==> src/rtl/rf_wb_scheduler.sv <==
// Register-file writeback arbiter (ALU vs memory load) with a RAW-hazard scoreboard.
// Latency: 1 cycle from acceptance to RF_WRITE/Rdst/RY. Backpressure: the losing requester sees ready=0 and holds its request.
// Optional RF_WB_RR_ARB_EN: round-robin on contention; without it, mem has fixed priority.
module rf_wb_scheduler #(
    parameter int DW = 32,
    parameter int AW = 5
) (
    input  logic          clk,
    input  logic          rst_n,
    input  logic          alu_valid,
    input  logic [AW-1:0] alu_rdst,
    input  logic [DW-1:0] alu_data,
    output logic          alu_ready,
    input  logic          mem_valid,
    input  logic [AW-1:0] mem_rdst,
    input  logic [DW-1:0] mem_data,
    output logic          mem_ready,
    output logic [AW-1:0] Rdst,
    output logic [DW-1:0] RY,
    output logic          RF_WRITE,
    input  logic          issue_valid,
    input  logic [AW-1:0] issue_rdst,
    input  logic [AW-1:0] Rsrc1,
    input  logic [AW-1:0] Rsrc2,
    output logic          stall
);
    localparam int NREG = 1 << AW;

    logic            gnt_alu;
    logic            gnt_mem;
    logic            acc;
    logic [AW-1:0]   wr_rdst;
    logic [DW-1:0]   wr_data;
    logic [NREG-1:0] pending;
    logic [NREG-1:0] pending_nxt;

`ifdef RF_WB_RR_ARB_EN
    // ptr_mem=1 means mem wins the next contended cycle; reset leaves ALU next.
    logic ptr_mem;

    always_comb begin
        gnt_alu = alu_valid & (~mem_valid | ~ptr_mem);
        gnt_mem = mem_valid & (~alu_valid | ptr_mem);
    end

    always_ff @(posedge clk or negedge rst_n) begin
        if (!rst_n) begin
            ptr_mem <= 1'b0;
        end else if (alu_valid && mem_valid) begin
            ptr_mem <= ~ptr_mem;
        end
    end
`else
    always_comb begin
        gnt_mem = mem_valid;
        gnt_alu = alu_valid & ~mem_valid;
    end
`endif

    assign alu_ready = gnt_alu;
    assign mem_ready = gnt_mem;
    assign acc       = gnt_alu | gnt_mem;
    assign wr_rdst   = gnt_mem ? mem_rdst : alu_rdst;
    assign wr_data   = gnt_mem ? mem_data : alu_data;

    always_ff @(posedge clk or negedge rst_n) begin
        if (!rst_n) begin
            RF_WRITE <= 1'b0;
            Rdst     <= '0;
            RY       <= '0;
        end else begin
            RF_WRITE <= acc && (wr_rdst != '0);
            if (acc) begin
                Rdst <= wr_rdst;
                RY   <= wr_data;
            end
        end
    end

    // Set is applied after clear so a newer producer to the same register wins.
    always_comb begin
        pending_nxt = pending;
        if (acc) begin
            pending_nxt[wr_rdst] = 1'b0;
        end
        if (issue_valid) begin
            pending_nxt[issue_rdst] = 1'b1;
        end
        pending_nxt[0] = 1'b0;
    end

    always_ff @(posedge clk or negedge rst_n) begin
        if (!rst_n) begin
            pending <= '0;
        end else begin
            pending <= pending_nxt;
        end
    end

    assign stall = pending[Rsrc1] | pending[Rsrc2];

endmodule

==> config.mk <==
export PLATFORM = ihp-sg13g2
export DESIGN_NAME = rf_wb_scheduler
export DESIGN_NICKNAME = d
export VERILOG_FILES = /design/src/rtl/rf_wb_scheduler.sv
export SDC_FILE = /design/constraint.sdc
export NUM_CORES = 1
export LEC_CHECK = 0
export BUFFER_PORTS_ARGS = -buffer_cell sg13g2_buf_1
export CAP_MARGIN = 10
export CORE_MARGIN = 24
export CORE_UTILIZATION = 50
export CTS_BUF_LIST = sg13g2_buf_4 sg13g2_buf_8 sg13g2_buf_16
export DETAILED_ROUTE_END_ITERATION = 8
export PLACE_DENSITY = 0.79
export SLEW_MARGIN = 20
export SYNTH_ARGS = -nofsm -noshare
export SYNTH_HDL_FRONTEND = slang
export SYNTH_SLANG_ARGS = --single-unit
export TNS_END_PERCENT = 50
==> constraint.sdc <==
create_clock -name clk -period 1.5 [get_ports clk]
set_clock_uncertainty 0.15 [all_clocks]
set_input_delay 0.3 -clock clk [delete_from_list [all_inputs] [get_ports clk]]
set_output_delay 0.3 -clock clk [all_outputs]
set_load 0.005 [all_outputs]
---- Yosys cells after proc, flatten, opt, wreduce, memory -nomap -nowiden ----
Index checks and enable logic that the tools add are counted.
storage, ports and cells
  register bits ........................... 69
  input bits .............................. 94
  output and inout port bits .............. 41
  word-level logic and storage cells ...... 33
operators by class
  $lt $le $gt $ge ......................... 6
  multiplexer cells ....................... 12
  bitwise gates (word level) .............. 7
  reduce and logical (&&, ||, !) cells .... 4
operators by type and width
  operator                                                           count
  two-way mux 32 bit                                                 3
  bitwise AND 32 bit                                                 1
  NOT 32 bit                                                         1
  OR 32 bit                                                          1
  less-than comparator 5 x 6 -> 1 bit, second input constant         4
  binary-select mux 1 bit (select 5 bit)                             2
  demux 1 bit (select 5 bit)                                         2
  greater-or-equal comparator 5 x 1 -> 1 bit, second input constant  2
  two-way mux 5 bit                                                  1
  nonzero test 5 bit                                                 1
  two-way mux 1 bit                                                  4
  logical AND 1 bit                                                  3
  OR 1 bit                                                           2
  bitwise AND 1 bit                                                  1
  NOT 1 bit                                                          1

---- Logic depth before layout (Yosys ltp) ----
Gate-level depths: netlist (run 1).
  depth in word-level cells ............... 10
  depth in mapped cells ................... 7
  gate-level depth less buffers ........... 5

---- Least setup slack after synthesis (run 1) ----
No wires, ideal clock.
  path type ............................... input to output
  start point ............................. in Rsrc2[0]
  end point ............................... out stall
  data arrival time ....................... 952 ps
  setup slack ............................. 98 ps
  cell stages on the path ................. 6
  cell sequence ........................... buf_8 mux4_1 nand4_1 nand4_1 nor3_1 nand3_1
between the ends
  cells in the longest elaborated chain, start to end .. 3
RTL lines
  what                                     RTL line  text
  start, declared                          24        input logic [AW-1:0] Rsrc2,
  binary-select mux 1 bit (select 5 bit)   100       assign stall = pending[Rsrc1] | pending[Rsrc2];
  two-way mux 1 bit (implied by the code)  100
  OR 1 bit                                 100
  end, declared                            25        output logic stall
Every way passes these cells. The select of a mux whose other input is x is not followed.

---- Worst setup path after layout (run 1) ----
  start point ............................. reg pending[29]
  end point ............................... out stall
between the ends
  cells in the longest elaborated chain, start to end .. 3
  elaborated cells between the ends (all ways) .. 5
  classes of those cells .................. 4 x mux; 1 x bitwise
RTL lines
  what                                     RTL line  text
  start, declared                          34        logic [NREG-1:0] pending;
  start signal, assigned                   96        pending <= pending_nxt;
  binary-select mux 1 bit (select 5 bit)   100
  two-way mux 1 bit (implied by the code)  100
  OR 1 bit (*)                             100
Mark *: on every way between the ends. The rest lies on a longest branch, timed or not. The select of a mux whose other input is x is not followed.

==> results of run 1 <==
## power by group
group	total [mW]	switching, mW	internal (mW)
sequential	3.03	0.161	2.87
clock	2.31	0.664	1.65
combinational	0.901	0.415	0.486
total	6.24	1.24	5.00
## how the worst min path moves through the flow
stage                        endpoint  slack [ps]  cells past startpoint
final                     pending[22]          40                      3
after global routing      pending[22]          20                      3
after CTS                 pending[22]          10                      3
after detailed placement  pending[15]         150                      2
after global placement     pending[5]         140                      2
after floorplan           pending[25]         130                      2
## worst reg2reg max path, stage by stage, from the launching register on
cell and delay, ps:
sg13g2_dfrbpq_1 220, sg13g2_a21oi_1 110, sg13g2_o21ai_1 130, sg13g2_dlygate4sd3_1 430
## layout make-up
type	instances	area share, %
timing repair buffer	274	26.8
inverter	8	0.465
clock buffer	17	7.30
multi-input combinational	299	31.3
sequential	69	33.6
clock inverter	11	0.591
## routing by layer
layer   wire length, um  global-route usage [%]  up-vias
Metal4             1990                   0.860       10
Metal2            10800                    27.7     2161
Metal3             9150                    15.3      280
Metal1                -                       -     2042
Metal5               58                       0        -
## cell usage after synthesis (all sizes together)
| library cell | count | share of area, % |
|---|---|---|
| a21o | 3 | 0.58 |
| and2 | 34 | 4.5 |
| nand3 | 10 | 1.3 |
| dfrbpq | 69 | 49 |
| nor2 | 6 | 0.63 |
| or2 | 1 | 0.13 |
| nor3 | 2 | 0.37 |
| nand4 | 5 | 0.79 |
| nand2 | 50 | 5.4 |
| nor4 | 2 | 0.31 |
| nand3b | 4 | 0.73 |
| mux4 | 14 | 7.7 |
| a21oi | 39 | 5.2 |
| nand2b | 6 | 0.79 |
| buf | 28 | 4.8 |
| o21ai | 99 | 13 |
| nor2b | 13 | 1.8 |
| a221oi | 2 | 0.42 |
| inv | 8 | 0.68 |
| mux2 | 7 | 1.9 |
| a22oi | 2 | 0.31 |
## logic make-up (layout without fill, tap and decap cells)
kind of cell	after synthesis	after routing	share of synthesized area [%]
multiplexers	21	21	9.56
AO/OA/AOI/OAI	145	145	19.4
AND/OR/NAND/NOR	133	133	16.7
buffers and inverters	36	310	5.52
flip-flops	69	69	48.8
## sequential cells by signal (all words and copies together) (netlist names)
| register | cells |
|---|---|
| RF_WRITE | 1 |
| RY | 32 |
| Rdst | 5 |
| pending | 31 |
## metrics by stage
| step | setup TNS [ps] | power [mW] | hold slack, ps | setup WS (ps) | std cells |
|---|---|---|---|---|---|
| final | -291 | 6.24 | 36.0 | -291 | 678 |
| after CTS | -288 | 6.18 | 12.0 | -288 | 677 |
| after global placement | -160 | 3.66 | 144 | -160 | 569 |
| after global routing | -367 | 6.46 | 16.2 | -366 | 678 |
| after floorplan | 0 | 3.39 | 129 | 97.7 | 404 |
| after detailed placement | -209 | 3.70 | 151 | -209 | 569 |
## repair_timing
| item | CTS | global route |
|---|---|---|
| endpoints found under the hold margin | 38 | 0 |
| setup endpoints to repair | 1 | 4 |
| hold buffers | 73 | 0 |
| gates cloned | 0 | 0 |
| pin swaps | 6 | 4 |
| resized for setup | 12 | 5 |
| setup buffers | 7 | 3 |
==> run_summary.xml, run 1 <==
<?xml version="1.0" encoding="UTF-8"?>
<metrics>
  <group name="outcome">
    <metric name="run_status" unit="">finished with violations</metric>
    <metric name="failed_checks" unit="">max-fanout violations, negative setup slack</metric>
  </group>
  <group name="worst_setup_path">
    <metric name="kind_of_cell_with_the_highest_combined_delay_on_the_critical_path" unit="">simple AND/OR/NAND/NOR gates</metric>
    <metric name="cp.required" unit="ps">1050</metric>
    <metric name="worst-r2r-setup-slack" unit="ps">350</metric>
    <metric name="worst-setup-path-type" unit="">flop to output port</metric>
    <metric name="critPathSlowestCell" unit="">sg13g2_dfrbpq_2</metric>
    <metric name="worstSetupStartpoint" unit="">pending[29]</metric>
    <metric name="timing.critical_path.to" unit="">stall</metric>
    <metric name="worst_r2r_endpoint" unit="">RY[12]</metric>
    <metric name="crit_arrival" unit="ps">1340</metric>
    <metric name="reg2reg_depth" unit="">3</metric>
    <metric name="critPathMostFrequentCell" unit="">sg13g2_nand4_1</metric>
    <metric name="crit_fanout" unit="">3</metric>
    <metric name="critPathLaunchType" unit="">flop</metric>
    <metric name="critical_path.max_stage_delay" unit="ps">200</metric>
    <metric name="critical_path_depth" unit="">6</metric>
    <metric name="crit_path_end_kind" unit="">output port</metric>
    <metric name="r2r-start" unit="">RY[12]</metric>
    <metric name="chain_of_cells_forming_the_critical_path" unit="">mux4_1, nand4_1, nand4_1, nor3_1, nand3_1, buf_2</metric>
    <metric name="timing.critical_path.buf_inv" unit="">1</metric>
  </group>
  <group name="power">
    <metric name="irDropWorstVdd" unit="V">0.0111</metric>
    <metric name="static-leakage-power" unit="nW">303</metric>
    <metric name="powerDensity" unit="mW/mm^2">616</metric>
  </group>
  <group name="clock_network">
    <metric name="cts_max_path_bufs" unit="">2</metric>
    <metric name="numCtsBuffers" unit="">17</metric>
    <metric name="h-tree-depth" unit="">4</metric>
    <metric name="tritoncts_clock_tree" unit="">done</metric>
    <metric name="clock_sink_count" unit="">69</metric>
    <metric name="cts_root_buffer" unit="">sg13g2_buf_4</metric>
    <metric name="worstSkewPairLatency" unit="ps">450</metric>
    <metric name="clkSlewWorstSetupHoldPaths" unit="ps">30</metric>
  </group>
  <group name="floorplan">
    <metric name="dieHeight" unit="um">166</metric>
    <metric name="ioPinCount" unit="">135</metric>
    <metric name="floorplan.tapcells" unit="">0</metric>
    <metric name="placeableCoreArea" unit="mm^2">0.0133</metric>
    <metric name="die_area" unit="mm^2">0.0275</metric>
    <metric name="initial_core_util" unit="%">52.0</metric>
    <metric name="die-width" unit="um">166</metric>
    <metric name="rows" unit="">30</metric>
  </group>
  <group name="sta">
    <metric name="timing.slew.headroom" unit="%">87.0</metric>
    <metric name="final.period_utilization" unit="%">119</metric>
    <metric name="max_freq" unit="MHz">558</metric>
    <metric name="final-hold-violation-count" unit="">0</metric>
    <metric name="rsz0062_at_grt" unit="">yes</metric>
    <metric name="fanout_violations" unit="">1</metric>
    <metric name="slew_violations" unit="">0</metric>
    <metric name="post-route-worst-setup-slack" unit="ps">-291</metric>
    <metric name="slew_at_the_pin_closest_to_its_max_slew_limit" unit="ps">325</metric>
    <metric name="min_period" unit="ps">1790</metric>
    <metric name="final-setup-viol-count" unit="">1</metric>
  </group>
  <group name="final_layout">
    <metric name="final_layout_size_suffix_gt1_share" unit="%">8.11</metric>
    <metric name="filler_cell_count" unit="">506</metric>
    <metric name="finalNetCount" unit="">763</metric>
    <metric name="stdcell_area" unit="mm^2">0.0101</metric>
    <metric name="multiInputGateArea" unit="mm^2">0.00317</metric>
    <metric name="seq_area" unit="mm^2">0.00340</metric>
    <metric name="final_util" unit="%">76.0</metric>
    <metric name="n_antenna_cell" unit="">0</metric>
    <metric name="area.growth.synth_to_final" unit="%">46.3</metric>
    <metric name="most-common-layout-cells" unit="">sg13g2_buf_1, sg13g2_o21ai_1, sg13g2_dlygate4sd3_1, sg13g2_dfrbpq_1, sg13g2_nand2_1</metric>
    <metric name="mostFrequentLayoutCell" unit="">sg13g2_buf_1</metric>
  </group>
  <group name="detailed_routing">
    <metric name="post-route-drc-count" unit="">0</metric>
    <metric name="wl_per_cell" unit="um">32.4</metric>
    <metric name="number_of_antenna_violating_nets_in_the_routed_design" unit="">0</metric>
    <metric name="postRouteWirelength" unit="mm">22.0</metric>
    <metric name="drt_first_pass_iters" unit="">4</metric>
    <metric name="drtIter0Drc" unit="">498</metric>
    <metric name="via_count" unit="">4493</metric>
    <metric name="avgViaCountPerCell" unit="">6.63</metric>
  </group>
  <group name="synth">
    <metric name="postSynthNetCount" unit="">498</metric>
    <metric name="post_synth_inst_count" unit="">404</metric>
    <metric name="synthesis.area_per_instance" unit="um^2">17.2</metric>
    <metric name="postSynthRegisterBits" unit="">69</metric>
    <metric name="syn_area" unit="mm^2">0.00693</metric>
    <metric name="synth-seq-area-share" unit="%">48.8</metric>
    <metric name="yosys_warnings" unit="">1</metric>
    <metric name="synthDistinctLibCells" unit="">32</metric>
  </group>
  <group name="global_routing">
    <metric name="grt_pass1_vias" unit="">4406</metric>
    <metric name="gr-total-overflow" unit="">0</metric>
    <metric name="grt_start_max_net_pins" unit="">17</metric>
    <metric name="antenna_found_initial" unit="">0</metric>
    <metric name="wire_length_of_the_first_global_routing_pass" unit="mm">33.0</metric>
    <metric name="grt_use_total" unit="%">10.6</metric>
  </group>
  <group name="hold_path">
    <metric name="hp-class" unit="">primary input to flop</metric>
    <metric name="timing.hold.worst.start" unit="">issue_rdst[4]</metric>
  </group>
  <group name="place">
    <metric name="dp_hpwl" unit="mm">14.1</metric>
    <metric name="gpl.final_weighted_congestion" unit="">0.593</metric>
    <metric name="detailed_place.area" unit="mm^2">0.00806</metric>
    <metric name="port_buffers" unit="">134</metric>
  </group>
  <group name="job">
    <metric name="reported_max_cap_violation_count" unit="">0</metric>
  </group>
</metrics>
No activity file was read; power rests on OpenSTA's default activity.
==> run 2, diff against run 1 <==
ABC_AREA = 1   (was default)
==> run 2 against run 1 <==
  * The flow still finishes with violations (max-fanout violations, negative setup slack)
  * Sequential power increased by 1%
  * Sequential cell count unchanged
  * Total power increased by 0.44%
  * Cell count increased by 11%
  * Combinational power decreased by 3.7%
  * Design area about the same
  * Critical path type unchanged
==> run_summary.xml, run 2 <==
<?xml version="1.0" encoding="UTF-8"?>
<metrics>
  <group name="outcome">
    <metric name="failed_checks" unit="">max-fanout violations, negative setup slack</metric>
    <metric name="run_status" unit="">finished with violations</metric>
  </group>
  <group name="sta">
    <metric name="slew_violations" unit="">0</metric>
    <metric name="final-hold-violation-count" unit="">0</metric>
    <metric name="fin_worst_hold_slack" unit="ps">18.1</metric>
    <metric name="post-route-worst-setup-slack" unit="ps">-185</metric>
    <metric name="min_period" unit="ps">1680</metric>
    <metric name="fanout_violations" unit="">1</metric>
    <metric name="timing.slew.headroom" unit="%">86.8</metric>
    <metric name="slew_at_the_pin_closest_to_its_max_slew_limit" unit="ps">331</metric>
    <metric name="final.period_utilization" unit="%">112</metric>
    <metric name="rsz0062_at_grt" unit="">yes</metric>
    <metric name="final-setup-viol-count" unit="">1</metric>
    <metric name="max_freq" unit="MHz">594</metric>
  </group>
  <group name="detailed_routing">
    <metric name="wl_per_cell" unit="um">29.9</metric>
    <metric name="via_count" unit="">4752</metric>
    <metric name="post-route-drc-count" unit="">0</metric>
    <metric name="postRouteWirelength" unit="mm">22.6</metric>
    <metric name="number_of_antenna_violating_nets_in_the_routed_design" unit="">0</metric>
    <metric name="drtIter0Drc" unit="">456</metric>
    <metric name="drt_first_pass_iters" unit="">5</metric>
    <metric name="avgViaCountPerCell" unit="">6.29</metric>
  </group>
  <group name="worst_setup_path">
    <metric name="crit_arrival" unit="ps">1230</metric>
    <metric name="critPathSlowestCell" unit="">sg13g2_dfrbpq_2</metric>
    <metric name="worst-r2r-setup-slack" unit="ps">410</metric>
    <metric name="timing.critical_path.to" unit="">stall</metric>
    <metric name="crit_path_end_kind" unit="">output port</metric>
    <metric name="crit_fanout" unit="">3</metric>
    <metric name="critical_path.max_stage_delay" unit="ps">200</metric>
    <metric name="chain_of_cells_forming_the_critical_path" unit="">nand2_1, nand3_1, nand3_1, nand3_1, nand2_2, nand2_2, nand2_2, nand2_2, buf_2</metric>
    <metric name="r2r-start" unit="">RY[21]</metric>
    <metric name="worstSetupStartpoint" unit="">pending[13]</metric>
    <metric name="cp.required" unit="ps">1050</metric>
    <metric name="timing.critical_path.buf_inv" unit="">1</metric>
    <metric name="critical_path_depth" unit="">9</metric>
    <metric name="kind_of_cell_with_the_highest_combined_delay_on_the_critical_path" unit="">simple AND/OR/NAND/NOR gates</metric>
    <metric name="worst_r2r_endpoint" unit="">RY[21]</metric>
    <metric name="critPathMostFrequentCell" unit="">sg13g2_nand2_2</metric>
    <metric name="reg2reg_depth" unit="">3</metric>
    <metric name="critPathLaunchType" unit="">flop</metric>
    <metric name="worst-setup-path-type" unit="">flop to output port</metric>
  </group>
  <group name="global_routing">
    <metric name="antenna_found_initial" unit="">0</metric>
    <metric name="grt_use_total" unit="%">11.4</metric>
    <metric name="grt_pass1_vias" unit="">4558</metric>
    <metric name="wire_length_of_the_first_global_routing_pass" unit="mm">33.6</metric>
    <metric name="metal3_usage" unit="%">16.4</metric>
    <metric name="groute.layer.metal2.usage" unit="%">29.7</metric>
    <metric name="grt_start_max_net_pins" unit="">17</metric>
    <metric name="gr-total-overflow" unit="">0</metric>
    <metric name="global_route.usage.metal4" unit="%">1.39</metric>
    <metric name="grt_most_used_layer" unit="">Metal2</metric>
  </group>
  <group name="synth">
    <metric name="synth-seq-area-share" unit="%">49.7</metric>
    <metric name="postSynthRegisterBits" unit="">69</metric>
    <metric name="yosys-top-cells-count" unit="">sg13g2_nand2_1, sg13g2_nand3_1, sg13g2_dfrbpq_1</metric>
    <metric name="yosys_warnings" unit="">1</metric>
    <metric name="synth_top_cell_by_area" unit="">sg13g2_dfrbpq_1</metric>
    <metric name="postSynthNetCount" unit="">576</metric>
    <metric name="synth_area_leaders" unit="">sg13g2_dfrbpq_1, sg13g2_nand2_1, sg13g2_nand3_1</metric>
    <metric name="synthDistinctLibCells" unit="">18</metric>
    <metric name="synthDominantCellAreaShare" unit="%">49.7</metric>
    <metric name="post_synth_inst_count" unit="">482</metric>
    <metric name="syn_area" unit="mm^2">0.00681</metric>
    <metric name="postSynth.topFlopCell" unit="">sg13g2_dfrbpq_1</metric>
    <metric name="synthesis.area_per_instance" unit="um^2">14.1</metric>
    <metric name="yosysMostFrequentCell" unit="">sg13g2_nand2_1</metric>
  </group>
  <group name="floorplan">
    <metric name="die-width" unit="um">165</metric>
    <metric name="floorplan.tapcells" unit="">0</metric>
    <metric name="rows" unit="">30</metric>
    <metric name="dieHeight" unit="um">165</metric>
    <metric name="die_area" unit="mm^2">0.0271</metric>
    <metric name="ioPinCount" unit="">135</metric>
    <metric name="initial_core_util" unit="%">51.5</metric>
    <metric name="placeableCoreArea" unit="mm^2">0.0132</metric>
  </group>
  <group name="final_layout">
    <metric name="layout_top_registers" unit="">RY x32, pending x31, Rdst x5</metric>
    <metric name="most-common-layout-cells" unit="">sg13g2_buf_1, sg13g2_nand2_1, sg13g2_nand3_1, sg13g2_dlygate4sd3_1, sg13g2_o21ai_1</metric>
    <metric name="mostFrequentLayoutCell" unit="">sg13g2_buf_1</metric>
    <metric name="largest-register" unit="">RY</metric>
    <metric name="area.growth.synth_to_final" unit="%">48.9</metric>
    <metric name="finalNetCount" unit="">840</metric>
    <metric name="largest_register_ffs" unit="">32</metric>
    <metric name="n_antenna_cell" unit="">0</metric>
    <metric name="final_layout_size_suffix_gt1_share" unit="%">10.9</metric>
  </group>
  <group name="clock_network">
    <metric name="h-tree-depth" unit="">4</metric>
    <metric name="cts_root_buffer" unit="">sg13g2_buf_4</metric>
    <metric name="tritoncts_clock_tree" unit="">done</metric>
    <metric name="clock_sink_count" unit="">69</metric>
    <metric name="cts_max_path_bufs" unit="">2</metric>
    <metric name="clkSlewWorstSetupHoldPaths" unit="ps">40</metric>
    <metric name="numCtsBuffers" unit="">17</metric>
    <metric name="worstSkewPairLatency" unit="ps">450</metric>
  </group>
  <group name="power">
    <metric name="p_total" unit="mW">6.27</metric>
    <metric name="irDropWorstVdd" unit="V">0.0130</metric>
    <metric name="static-leakage-power" unit="nW">292</metric>
    <metric name="powerDensity" unit="mW/mm^2">619</metric>
  </group>
  <group name="job">
    <metric name="reported_max_cap_violation_count" unit="">0</metric>
  </group>
  <group name="hold_path">
    <metric name="hp-class" unit="">primary input to flop</metric>
  </group>
  <group name="place">
    <metric name="port_buffers" unit="">134</metric>
    <metric name="gpl.final_weighted_congestion" unit="">0.607</metric>
    <metric name="dp_hpwl" unit="mm">14.8</metric>
  </group>
</metrics>
-- run 2: cells by family (layout without fill, tap and decap cells) --
group,count (synthesis),after routing,share of synthesized area (%)
and+or+nand+nor,284,284,33.5
DFF,69,69,49.7
buffers and inverters,46,319,5.70
AOI/OAI and AO/OA,83,83,11.2
-- run 2: worst register-to-register path, stage by stage (launching register included) --
cell	delay, ps
sg13g2_dfrbpq_1	220
sg13g2_nand2_1	60
sg13g2_nand3_1	100
sg13g2_dlygate4sd3_1	440
-- run 2: layout make-up --
| type | count | area [um^2] |
|---|---|---|
| Clock buffer | 17 | 740 |
| Clock inverter | 11 | 59.9 |
| Fill cell | 520 | 3090 |
| Inverter | 20 | 112 |
| Multi-Input combinational cell | 367 | 3090 |
| Sequential cell | 69 | 3420 |
| Timing Repair Buffer | 271 | 2710 |
-- run 2: routing by layer --
metal / up-vias / part of all wire (%) / wire [um]
Metal5: - / 0.053 / 12
Metal4: 2 / 9.7 / 2200
Metal3: 331 / 42 / 9420
Metal2: 2220 / 49 / 11000
Metal1: 2199 / - / -
-- run 2: metrics by stage --
step / worst slack [ps] / util, % / instance area [um^2] / TNS (ps) / instances
finish: -185 / 76.6 / 10100 / -185 / 755
global route: -256 / 76.6 / 10100 / -256 / 755
CTS: -188 / 75.8 / 10000 / -188 / 750
detailed placement: -70.3 / 60.7 / 8030 / -88.0 / 649
global placement: -7.71 / 60.7 / 8030 / -7.71 / 649
floorplan: 121 / - / 6810 / 0 / 482
-- run 2: worst min-delay path by stage --
stage               depth (start not counted)     startpoint     endpoint  slack (ps)
finish                                      4    mem_rdst[3]      Rdst[3]          20
global route                                4    mem_rdst[3]      Rdst[3]          20
CTS                                         3  issue_rdst[2]  pending[21]           3
detailed placement                          2     pending[3]   pending[3]         140
global placement                            2     pending[1]   pending[1]         130
floorplan                                   2     pending[1]   pending[1]         120
-- run 2: where the power goes --
| part | total, mW | switching (mW) | internal [mW] |
|---|---|---|---|
| clock network | 2.33 | 0.677 | 1.65 |
| logic | 0.868 | 0.450 | 0.419 |
| registers | 3.07 | 0.180 | 2.89 |
-- run 2: what timing repair did --
action / 4_1_cts / 5_1_grt
hold buffers: 70 / 1
setup buffers: 3 / 4
pin swaps: 12 / 17
hold endpoints to repair: 42 / 3
gates resized for setup: 17 / 23
endpoints found under the setup margin: 1 / 1
